$ cat config.mk
export PLATFORM = asap7
export DESIGN_NAME = key_cmd_decoder
export DESIGN_NICKNAME = d
export VERILOG_FILES = /design/src/rtl/key_cmd_decoder.sv
export SDC_FILE = /design/constraint.sdc
export NUM_CORES = 1
export LEC_CHECK = 0
export BUFFER_PORTS_ARGS = -buffer_cell BUFx2_ASAP7_75t_R
export CAP_MARGIN = 15
export CORE_MARGIN = 1.5
export CORE_UTILIZATION = 35
export CORNER = BC
export DETAILED_ROUTE_END_ITERATION = 7
export SKIP_LAST_GASP = 1
export SYNTH_ARGS = -nofsm -noshare
export SYNTH_HDL_FRONTEND = slang
export SYNTH_SLANG_ARGS = --single-unit
$ cat constraint.sdc
# times in ps, capacitances in fF
create_clock -name clk -period 295 [get_ports clk]
set_input_delay 44.25 -clock clk [delete_from_list [all_inputs] [get_ports clk]]
set_output_delay 44.25 -clock clk [all_outputs]
set_load 2 [all_outputs]
$ cat src/rtl/key_cmd_decoder.sv
// -----------------------------------------------------------------------------
// key_cmd_decoder
//
// Turns a held keypad code into single debounced events. Each physical press
// produces one event: a one-hot command (operator/start keys), a digit strobe
// (codes 0..DIGIT_MAX), or an unknown-key strobe. After a release, a hold-off
// must pass before the next press is accepted. Bounces during the hold-off are
// absorbed.
//
// Optional feature macro: KEY_REPEAT_EN
//   When defined, a continuously held key re-emits its event every REPEAT_DLY
//   cycles. When undefined, each press gives exactly one event.
//
// Ports:
//   clk          in   system clock
//   rst_n        in   asynchronous active-low reset
//   keypressed   in   [KEY_W]  key code from the scanner, valid with key_valid
//   key_valid    in   a key is currently held
//   clear        in   synchronous clear of the latched command (cmd_out only)
//   cmd_out      out  [N_CMD]  one-hot command (pulse or latched, by LATCH_MODE)
//   cmd_stb      out  1-cycle pulse on each command event
//   digit_stb    out  1-cycle pulse on each digit event
//   digit_val    out  [KEY_W]  last digit code, updated only with digit_stb
//   unknown_stb  out  1-cycle pulse for a code that is neither command nor digit
//   busy         out  FSM not in IDLE
// -----------------------------------------------------------------------------
module key_cmd_decoder #(
  parameter int                      KEY_W      = 4,
  parameter int                      N_CMD      = 3,
  parameter logic [N_CMD*KEY_W-1:0]  CMD_CODES  = {4'd15, 4'd11, 4'd10},
  parameter int                      DIGIT_MAX  = 9,
  parameter int                      HOLDOFF    = 4,
  parameter int                      LATCH_MODE = 0,
  parameter int                      REPEAT_DLY = 32
) (
  input  logic             clk,
  input  logic             rst_n,
  input  logic [KEY_W-1:0] keypressed,
  input  logic             key_valid,
  input  logic             clear,
  output logic [N_CMD-1:0] cmd_out,
  output logic             cmd_stb,
  output logic             digit_stb,
  output logic [KEY_W-1:0] digit_val,
  output logic             unknown_stb,
  output logic             busy
);

  localparam int CNT_W = $clog2(HOLDOFF + 1);

  typedef enum logic [1:0] {
    IDLE    = 2'd0,
    PRESS   = 2'd1,
    RELEASE = 2'd2
  } state_t;

  state_t             state_q, state_d;
  logic [CNT_W-1:0]   cnt_q, cnt_d;
  logic [N_CMD-1:0]   cmd_out_q, cmd_out_d;
  logic               cmd_stb_q, cmd_stb_d;
  logic               digit_stb_q, digit_stb_d;
  logic [KEY_W-1:0]   digit_val_q, digit_val_d;
  logic               unknown_stb_q, unknown_stb_d;

  // Event request for this cycle and the code it decodes.
  logic               fire;
  logic [KEY_W-1:0]   dec_code;
  logic [N_CMD-1:0]   match;
  logic [N_CMD-1:0]   cmd_onehot;
  logic               is_cmd;
  logic               is_digit;

`ifdef KEY_REPEAT_EN
  localparam int RPT_W = $clog2(REPEAT_DLY + 1);

  logic [RPT_W-1:0]   rpt_q, rpt_d;
  logic [KEY_W-1:0]   code_q, code_d;

  // A new press decodes the live input; repeats decode the latched code.
  assign dec_code = (state_q == IDLE) ? keypressed : code_q;
`else
  logic unused_repeat_dly;
  assign unused_repeat_dly = ^REPEAT_DLY;
  assign dec_code = keypressed;
`endif

  // Per-channel comparators.
  generate
    for (genvar gi = 0; gi < N_CMD; gi++) begin : g_match
      assign match[gi] = (dec_code == CMD_CODES[gi*KEY_W +: KEY_W]);
    end
  endgenerate

  // Isolate the lowest set bit so the lowest matching channel wins.
  assign cmd_onehot = match & (~match + N_CMD'(1));
  assign is_cmd     = |match;
  assign is_digit   = !is_cmd && (int'(dec_code) <= DIGIT_MAX);

  // Next-state and output logic.
  always_comb begin
    state_d       = state_q;
    cnt_d         = cnt_q;
    fire          = 1'b0;
`ifdef KEY_REPEAT_EN
    rpt_d         = '0;
    code_d        = code_q;
`endif

    case (state_q)
      IDLE: begin
        if (key_valid) begin
          fire    = 1'b1;
          state_d = PRESS;
`ifdef KEY_REPEAT_EN
          code_d  = keypressed;
`endif
        end
      end
      PRESS: begin
        if (!key_valid) begin
          cnt_d   = CNT_W'(HOLDOFF - 1);
          state_d = RELEASE;
        end
`ifdef KEY_REPEAT_EN
        else if (rpt_q == RPT_W'(REPEAT_DLY - 1)) begin
          fire  = 1'b1;
          rpt_d = '0;
        end else begin
          rpt_d = rpt_q + RPT_W'(1);
        end
`endif
      end
      RELEASE: begin
        // A high sample here is a bounce or early re-press: no event.
        if (key_valid) begin
          state_d = PRESS;
        end else if (cnt_q == '0) begin
          state_d = IDLE;
        end else begin
          cnt_d = cnt_q - CNT_W'(1);
        end
      end
      default: begin
        state_d = IDLE;
      end
    endcase

    cmd_stb_d     = fire && is_cmd;
    digit_stb_d   = fire && is_digit;
    unknown_stb_d = fire && !is_cmd && !is_digit;
    digit_val_d   = (fire && is_digit) ? dec_code : digit_val_q;

    if (LATCH_MODE != 0) begin
      // A command in the same cycle as clear takes precedence.
      if (fire && is_cmd) begin
        cmd_out_d = cmd_onehot;
      end else if (clear) begin
        cmd_out_d = '0;
      end else begin
        cmd_out_d = cmd_out_q;
      end
    end else begin
      cmd_out_d = (fire && is_cmd) ? cmd_onehot : '0;
    end
  end

  // Reset lands in RELEASE so a key held through reset yields no event.
  always_ff @(posedge clk or negedge rst_n) begin
    if (!rst_n) begin
      state_q       <= RELEASE;
      cnt_q         <= CNT_W'(HOLDOFF - 1);
      cmd_out_q     <= '0;
      cmd_stb_q     <= 1'b0;
      digit_stb_q   <= 1'b0;
      digit_val_q   <= '0;
      unknown_stb_q <= 1'b0;
`ifdef KEY_REPEAT_EN
      rpt_q         <= '0;
      code_q        <= '0;
`endif
    end else begin
      state_q       <= state_d;
      cnt_q         <= cnt_d;
      cmd_out_q     <= cmd_out_d;
      cmd_stb_q     <= cmd_stb_d;
      digit_stb_q   <= digit_stb_d;
      digit_val_q   <= digit_val_d;
      unknown_stb_q <= unknown_stb_d;
`ifdef KEY_REPEAT_EN
      rpt_q         <= rpt_d;
      code_q        <= code_d;
`endif
    end
  end

  assign cmd_out     = cmd_out_q;
  assign cmd_stb     = cmd_stb_q;
  assign digit_stb   = digit_stb_q;
  assign digit_val   = digit_val_q;
  assign unknown_stb = unknown_stb_q;
  assign busy        = (state_q != IDLE);

endmodule

==> summary.md, run 1 <==
The run finished with clean final reports. Detailed routing inserted a total of 684 vias. The number of hold buffers added after CTS was 0. Counting instances in the post-synthesis netlist gives the leading cell types as INVx1_ASAP7_75t_R (20), DFFASRHQNx1_ASAP7_75t_R (15), AO21x1_ASAP7_75t_R (5), NAND2x1_ASAP7_75t_R (5). The placed instance count was 139.

The smallest clock period supported by the final layout is computed as 178 ps. The number of global-route vias before repair came out at 668. The worst setup path is captured at a primary output. The path type of the worst min-delay path is in2async. The logs give 1 for the number of H-tree levels and 19 for the number of cell rows. The tools report the buffer type at the clock tree root as BUFx2_ASAP7_75t_R. The clock network latency to the later pin of the worst-skew pair was 32 ps. The width of the die is 8.48 um, and the maximum clock frequency is 5630 MHz. Of the available clock period, the critical path in the final layout requires 60.2%.

The clock edge transition at the registers on the reported setup and hold paths was 20 ps. Power density over the cells: 12,100 nW/um^2. Summed over all cells, the static leakage comes to 5.72 nW. In the final layout, the multi-input gates occupy 3.67 um^2.

The first-pass GRT wire length was 269 um. In this run the top signal layer used is M5. Routability-driven placement finished with a final weighted congestion of 0.506. Summing every instance area after synthesis gives 10.5 um^2. The floorplan die area was 71.9 um^2. The tools report the post-route cell area as 13.7 um^2.

The most frequently used cell type in the post-synthesis netlist was INVx1_ASAP7_75t_R. At the end of the flow, the number of nets in the layout was 114. Average detailed-routed wire length per instance: 1.17 um. The number of synthesized register bits was 15.

In the final routing, the length of wire on M2 measures 57 um. The tools report the startpoint kind of the worst setup timing path as a flop. The number of buffers inserted during clock tree synthesis was 3. For the storage element area, the log shows 5.69 um^2.

Entering global routing, the biggest net connects 16 pins. The number of antenna diodes came out at 0. The most used flip-flop cell after synthesis is DFFASRHQNx1_ASAP7_75t_R. Hold timing on the final database bottoms out at a slack of 13.7 ps. The maximum fanout along the worst path came out at 11.

The placed instances occupy a cell area of 13.2 um^2. In this run the count of I/O pins placed on the die edge is 19. Setup repair after global routing left no endpoint under its margin. The top cell type by area accounts for 54.1% of the synthesized area.

Ratio of routed vias to standard cells: 4.78. The core region is 28.0 um^2. For this configuration, the core starts out at a cell density of 37.6%. The half-perimeter wire length after detailed placement is 137 um, and the synthesized area divided by synthesized cell count is 0.146 um^2. The height of the die is 8.48 um, and the relative area change from synthesis to final layout is 30.2%. The headroom to the max-slew limit was 79.3%. For the final database, setup skew stands at 2.80 ps. The run gives 0 as the remaining routing DRC violations.

The run gives 1 as the number of warning messages in the yosys log. The number of buffers inserted by port buffering works out to 17. At the worst endpoint, the required time is 251 ps.

Number of clock sinks: 15. The total congestion overflow after global routing is 0, and the number of cells in the finished layout apart from fillers is 143. The worst-case IR drop observed on VDD is 5160 uV. The longest clock path from root to sink contains 2 buffers. For this run, the total global-route usage over all layers was measured as 3.01%. The routed length on M4 came out at 19 um.

For this block, the routed nets add up to 167 um of wire. Before antenna repair, the detailed router went through 2 iterations. Setup violations remaining at the end of the flow were counted as 0. In the synthesized netlist the async set-or-reset flop fraction comes to 100%. The run gives 0 as the number of endpoints with negative hold slack in the final report. The ratio of cells with drive above 1 in the final layout works out to 32.4%. By area the synthesized netlist is led by DFFASRHQNx1_ASAP7_75t_R (54%), INVx1_ASAP7_75t_R (8.3%), AO21x1_ASAP7_75t_R (4.2%).

For the number of setup buffers added after CTS, the log shows 0. At the pin with the least slew margin, the transition time is 66.1 ps. The count of nets left with antenna violations after detail routing was 0. TritonCTS built the clock tree. Post-CTS resize count: 0.

Synthesized instance count: 72. The start-to-end type of the worst setup path is reg2out. The run gives 0 ps as the post-route setup TNS. In the detailed route, the total length drawn on M3 is 77 um. At the end of the flow the core is filled with cells to 48.9%. Fill cells in the final layout number 154.

The detailed router finished its first iteration with 10 violations. The reported max-cap violation count is 0, and the max-slew violation total from the final report is 0. Summing the sequential cell areas from Yosys gives 54.1% of the chip area.

The tools report the data arrival time of the critical path as 133 ps. After synthesis, the netlist uses 22 different library cells. Summed over all instances, the cell type with the most area after synthesis is DFFASRHQNx1_ASAP7_75t_R.
## cell type report
| type | instances | area share, % |
|---|---|---|
| Multi-Input combinational cell | 34 | 26.8 |
| Inverter | 20 | 6.39 |
| Clock buffer | 4 | 3.30 |
| Sequential cell | 15 | 41.5 |
| Tap cell | 38 | 8.09 |
| Tie cell | 15 | 4.79 |
| Timing Repair Buffer | 17 | 9.05 |
## flip-flops by register name, summed over array words and instances, names as in the netlist
name,count
unknown_stb,1
state_q,2
cmd_stb,1
digit_val,4
cmd_out,3
cnt_q,3
digit_stb,1
## power breakdown
group / total, mW / internal (mW) / leakage (nW) / switching (mW)
sequential: 0.0685 / 0.0634 / 1.66 / 0.00508
clock: 0.0606 / 0.0365 / 0.359 / 0.0241
combinational: 0.0369 / 0.0165 / 3.71 / 0.0204
total: 0.166 / 0.116 / 5.72 / 0.0496
## worst max-delay path, cell delays in order (launching register included)
cell and delay, ps:
DFFASRHQNx1_ASAP7_75t_R 69, NAND2x1_ASAP7_75t_R 15, BUFx2_ASAP7_75t_R 17
## cells in the final DEF (no fill, tap or decap), drive strengths merged, types with 2 or more instances in the layout
cell,n
NAND2,5
AO21,5
AND3,8
OA21,4
AO221,2
AND4,2
INV,20
DFFASRHQN,15
BUF,21
TIEHI,15
## final timing paths
path | startpoint | to | slack [ps] | cells past startpoint
max in group asynchronous | rst_n | state_q[1] | 249 | 1
worst min-delay path | rst_n | cmd_out[1] | 14 | 1
min in group clk | keypressed[3] | unknown_stb | 25 | 2
worst min register to register | digit_val[3] | digit_val[3] | 41 | 1
worst max-delay path | state_q[1] | busy | 117 | 2
worst max register to register | state_q[1] | cmd_out[1] | 133 | 3
## logic make-up (layout without fill, tap and decap cells)
logic type | after synthesis | count (layout) | share of synthesized area (%)
other cells | 1 | 15 | 0.416
buf+inv | 22 | 41 | 10.5
simple gates | 18 | 18 | 17.3
flops | 15 | 15 | 54.1
compound gates | 16 | 16 | 17.6
## metal layers
layer / vias to the layer above / GRT usage (%)
M7: - / 0
M6: 0 / 0
M5: 0 / 1.19
M4: 12 / 2.17
M3: 41 / 5.78
M2: 349 / 5.67
M1: 282 / -
## per-stage QoR
stage / power, mW / setup slack [ps]
2_1_floorplan: 0.0950 / 155
6_report: 0.166 / 117
4_1_cts: 0.168 / 116
5_1_grt: 0.172 / 111
3_5_place_dp: 0.107 / 136
3_3_place_gp: 0.107 / 137
No activity file was read; power rests on OpenSTA's default activity.
==> run 2, diff against run 1 <==
==> constraint.sdc (replaced) <==
# times in ps, capacitances in fF
create_clock -name clk -period 170 [get_ports clk]
set_input_delay 25.5 -clock clk [delete_from_list [all_inputs] [get_ports clk]]
set_output_delay 25.5 -clock clk [all_outputs]
set_load 2 [all_outputs]
==> run 2 against run 1 <==
  * Hold slack worse by 6.6 ps
  * Clock skew shrank 1.2 ps
  * Clock power is 17% higher
  * Largest cell class unchanged
  * Highest routed layer unchanged
==> summary.md, run 2 (same netlist as run 1, synthesis figures left out) <==
The data arrival time of the critical path was 127 ps (-7 ps); the headroom to the max-slew limit was 84.1% (+4.8 points). The clock edge transition at the registers on the reported setup and hold paths works out to 18 ps (-2 ps). Max-slew violation total from the final report: 0 (unchanged). The run gives 10 (unchanged) as the detailed router's first-iteration violation count. The number of nets in the layout was 116 (+1.8%). The ratio of cells with drive above 1 in the final layout was 33.6% (+1.3 points).

The slowest stage of the critical path belongs to the cell DFFASRHQNx1_ASAP7_75t_R. The height of the die is 8.48 um (unchanged). The detailed-router iteration count before antenna repair came out at 2 (unchanged).

The internal reg-to-reg setup slack was 25 ps (-108 ps); the initial core utilization was 37.6% (unchanged). The run finished with clean final reports. For the core outline area, the log shows 28.0 um^2 (unchanged). The number of stages on the worst hold path was 2; the remaining routing DRC violations was 0 (unchanged).

The maximum fanout along the worst path came out at 10 (-1). The number of buffers inserted during clock tree synthesis is 3 (unchanged), and the ratio of routed vias to standard cells is 4.89 (+2.2%). The tools report the worst hold margin as 7.04 ps (-6.65 ps). The tools report the worst-case hold path end point as state_q[1].

The top-level I/O count is 19 (unchanged). For the maximum clock path buffer count, the log shows 2 (unchanged). The tools report the terminus of the critical flop-to-flop path as cmd_out[2].

Data required time of the critical path: 145 ps (-106 ps). For the final RePlAce weighted congestion, the log shows 0.503 (-0.55%). The power density over the cells came out at 18,700 nW/um^2 (+54%). In this design, the largest share of critical-path delay is due to flip-flops. The run gives 16 (unchanged) as the pin count of the biggest net entering global routing. The worst path in the final design needs a cycle of 152 ps, including I/O delays and setup. The startpoint of the worst register-to-register path is state_q[0]. The count of nets left with antenna violations after detail routing is 0 (unchanged), and the portion of the clock cycle consumed by the worst path in the final layout is 89.4%.

The logs give 7840 uV (+52%) for the maximum resistive drop on vdd and 709 (+3.7%) for the vias after detailed routing. The signal on the critical path passes through BUFx3, NAND2x1, BUFx2. For the final setup violation count, the log shows 0 (unchanged). The relative area change from synthesis to final layout was 30.2% (unchanged); the first-pass GRT wire length was 272 um (+1.1%). The start-to-end type of the worst setup path is reg2out. For the total congestion overflow after global routing, the log shows 0 (unchanged). Number of global-route vias before repair: 695 (+4.0%).

Leaving out fill and tap cells, the most frequent cell in the layout is BUFx2_ASAP7_75t_R. The run gives 71.9 um^2 (unchanged) as the floorplan die area. The sum of buffers and inverters on the critical path is 2 (+1), and the depth of the most critical reg-to-reg path is 3 (unchanged). The half-perimeter wire length after detailed placement came out at 133 um (-2.8%). Number of H-tree levels: 1 (unchanged).

The width of the die is 8.48 um (unchanged), and the leakage power total is 5.68 nW (-0.69%). The number of flip-flops under the largest register name came out at 4 (unchanged). The average detailed-routed wire length per instance was 1.13 um (-3.2%).

STA classifies the critical path startpoint as a flop. TritonCTS built the clock tree. The tightest min-delay check is of the in2reg type. The tools report the clock network latency to the later pin of the worst-skew pair as 31 ps (about the same). The run gives 0 ps (unchanged) as the post-route setup TNS. The longest individual stage delay on the worst path is 46 ps (-24 ps). The top cell types in the final layout, fill and taps aside, are BUFx2_ASAP7_75t_R (22), INVx1_ASAP7_75t_R (20), DFFASRHQNx1_ASAP7_75t_R (15), TIEHIx1_ASAP7_75t_R (15). The number of buffers inserted by port buffering is 17 (unchanged). The tree is rooted in a BUFx2_ASAP7_75t_R. The number of cells on the critical path came out at 3 (+1). The number of antenna diodes was 0 (unchanged). The critical path capture point type is a primary output. The transition at the pin with the smallest max-transition slack was 50.8 ps (-15.3 ps); the maximum clock frequency was 6580 MHz. Startpoint of the worst hold path: key_valid. The overall routed net length was 164 um (-1.8%); the number of clock sinks was 15 (unchanged). The logs give 0 (unchanged) for the reported max-cap violation count and 0 (unchanged) for the number of endpoints with negative hold slack in the final report.

The combined global-route utilization of all metal layers was 3.05% (+0.041 points). Setup repair after global routing left no endpoint under its margin. The final clock skew came out at 1.64 ps (-1.16 ps).

The tools report the number of cell rows as 19 (unchanged).
==> run 2: area by class of cell <==
cell class | instances | area (um^2)
Fill cell | 168 | 14.3
Sequential cell | 15 | 5.69
Multi-Input combinational cell | 34 | 3.67
Timing Repair Buffer | 19 | 1.40
Tap cell | 38 | 1.11
Inverter | 20 | 0.875
Tie cell | 15 | 0.656
Clock buffer | 4 | 0.292
==> run 2: power breakdown <==
group / switching (mW) / internal (mW)
clock network: 0.0397 / 0.0313
registers: 0.00644 / 0.110
logic: 0.0378 / 0.0299
total: 0.0839 / 0.171
==> run 2: timing repair <==
item | 4_1_cts | 5_1_grt
setup buffers | 0 | 0
hold endpoints to repair | 12 | 0
endpoints found under the setup margin | 0 | 0
resized for setup | 0 | 0
hold buffers | 1 | 0
==> run 2: routing by layer <==
layer  wire length (um)  vias to the layer above  global-route usage [%]
M1                    -                      286                       -
M2                   65                      376                    6.35
M3                   70                       33                    5.34
M4                   13                       14                    1.58
M5                   14                        0                    1.85
M6                    0                        0                       0
M7                    0                        -                       0
==> run 2: worst max path at each step <==
| stage | start | to | slack, ps |
|---|---|---|---|
| after global placement | state_q[0] | cmd_out[2] | 28 |
| final | state_q[1] | busy | 18 |
| after floorplan | state_q[0] | cmd_out[0] | 33 |
| after CTS | state_q[1] | busy | 17 |
| after detailed placement | state_q[0] | cmd_out[2] | 28 |
| after global routing | state_q[1] | busy | 13 |
==> run 2: through the flow <==
stage          utilization (%)  area, um^2  power [mW]  worst slack (ps)  std cells
2_1_floorplan                -        11.1       0.165              32.7         86
3_3_place_gp              47.6        13.3       0.187              27.8        140
3_5_place_dp              47.6        13.3       0.187              27.9        140
4_1_cts                   48.9        13.7       0.259              17.2        145
5_1_grt                   48.9        13.7       0.266              13.4        145
6_report                  48.9        13.7       0.255              18.0        145
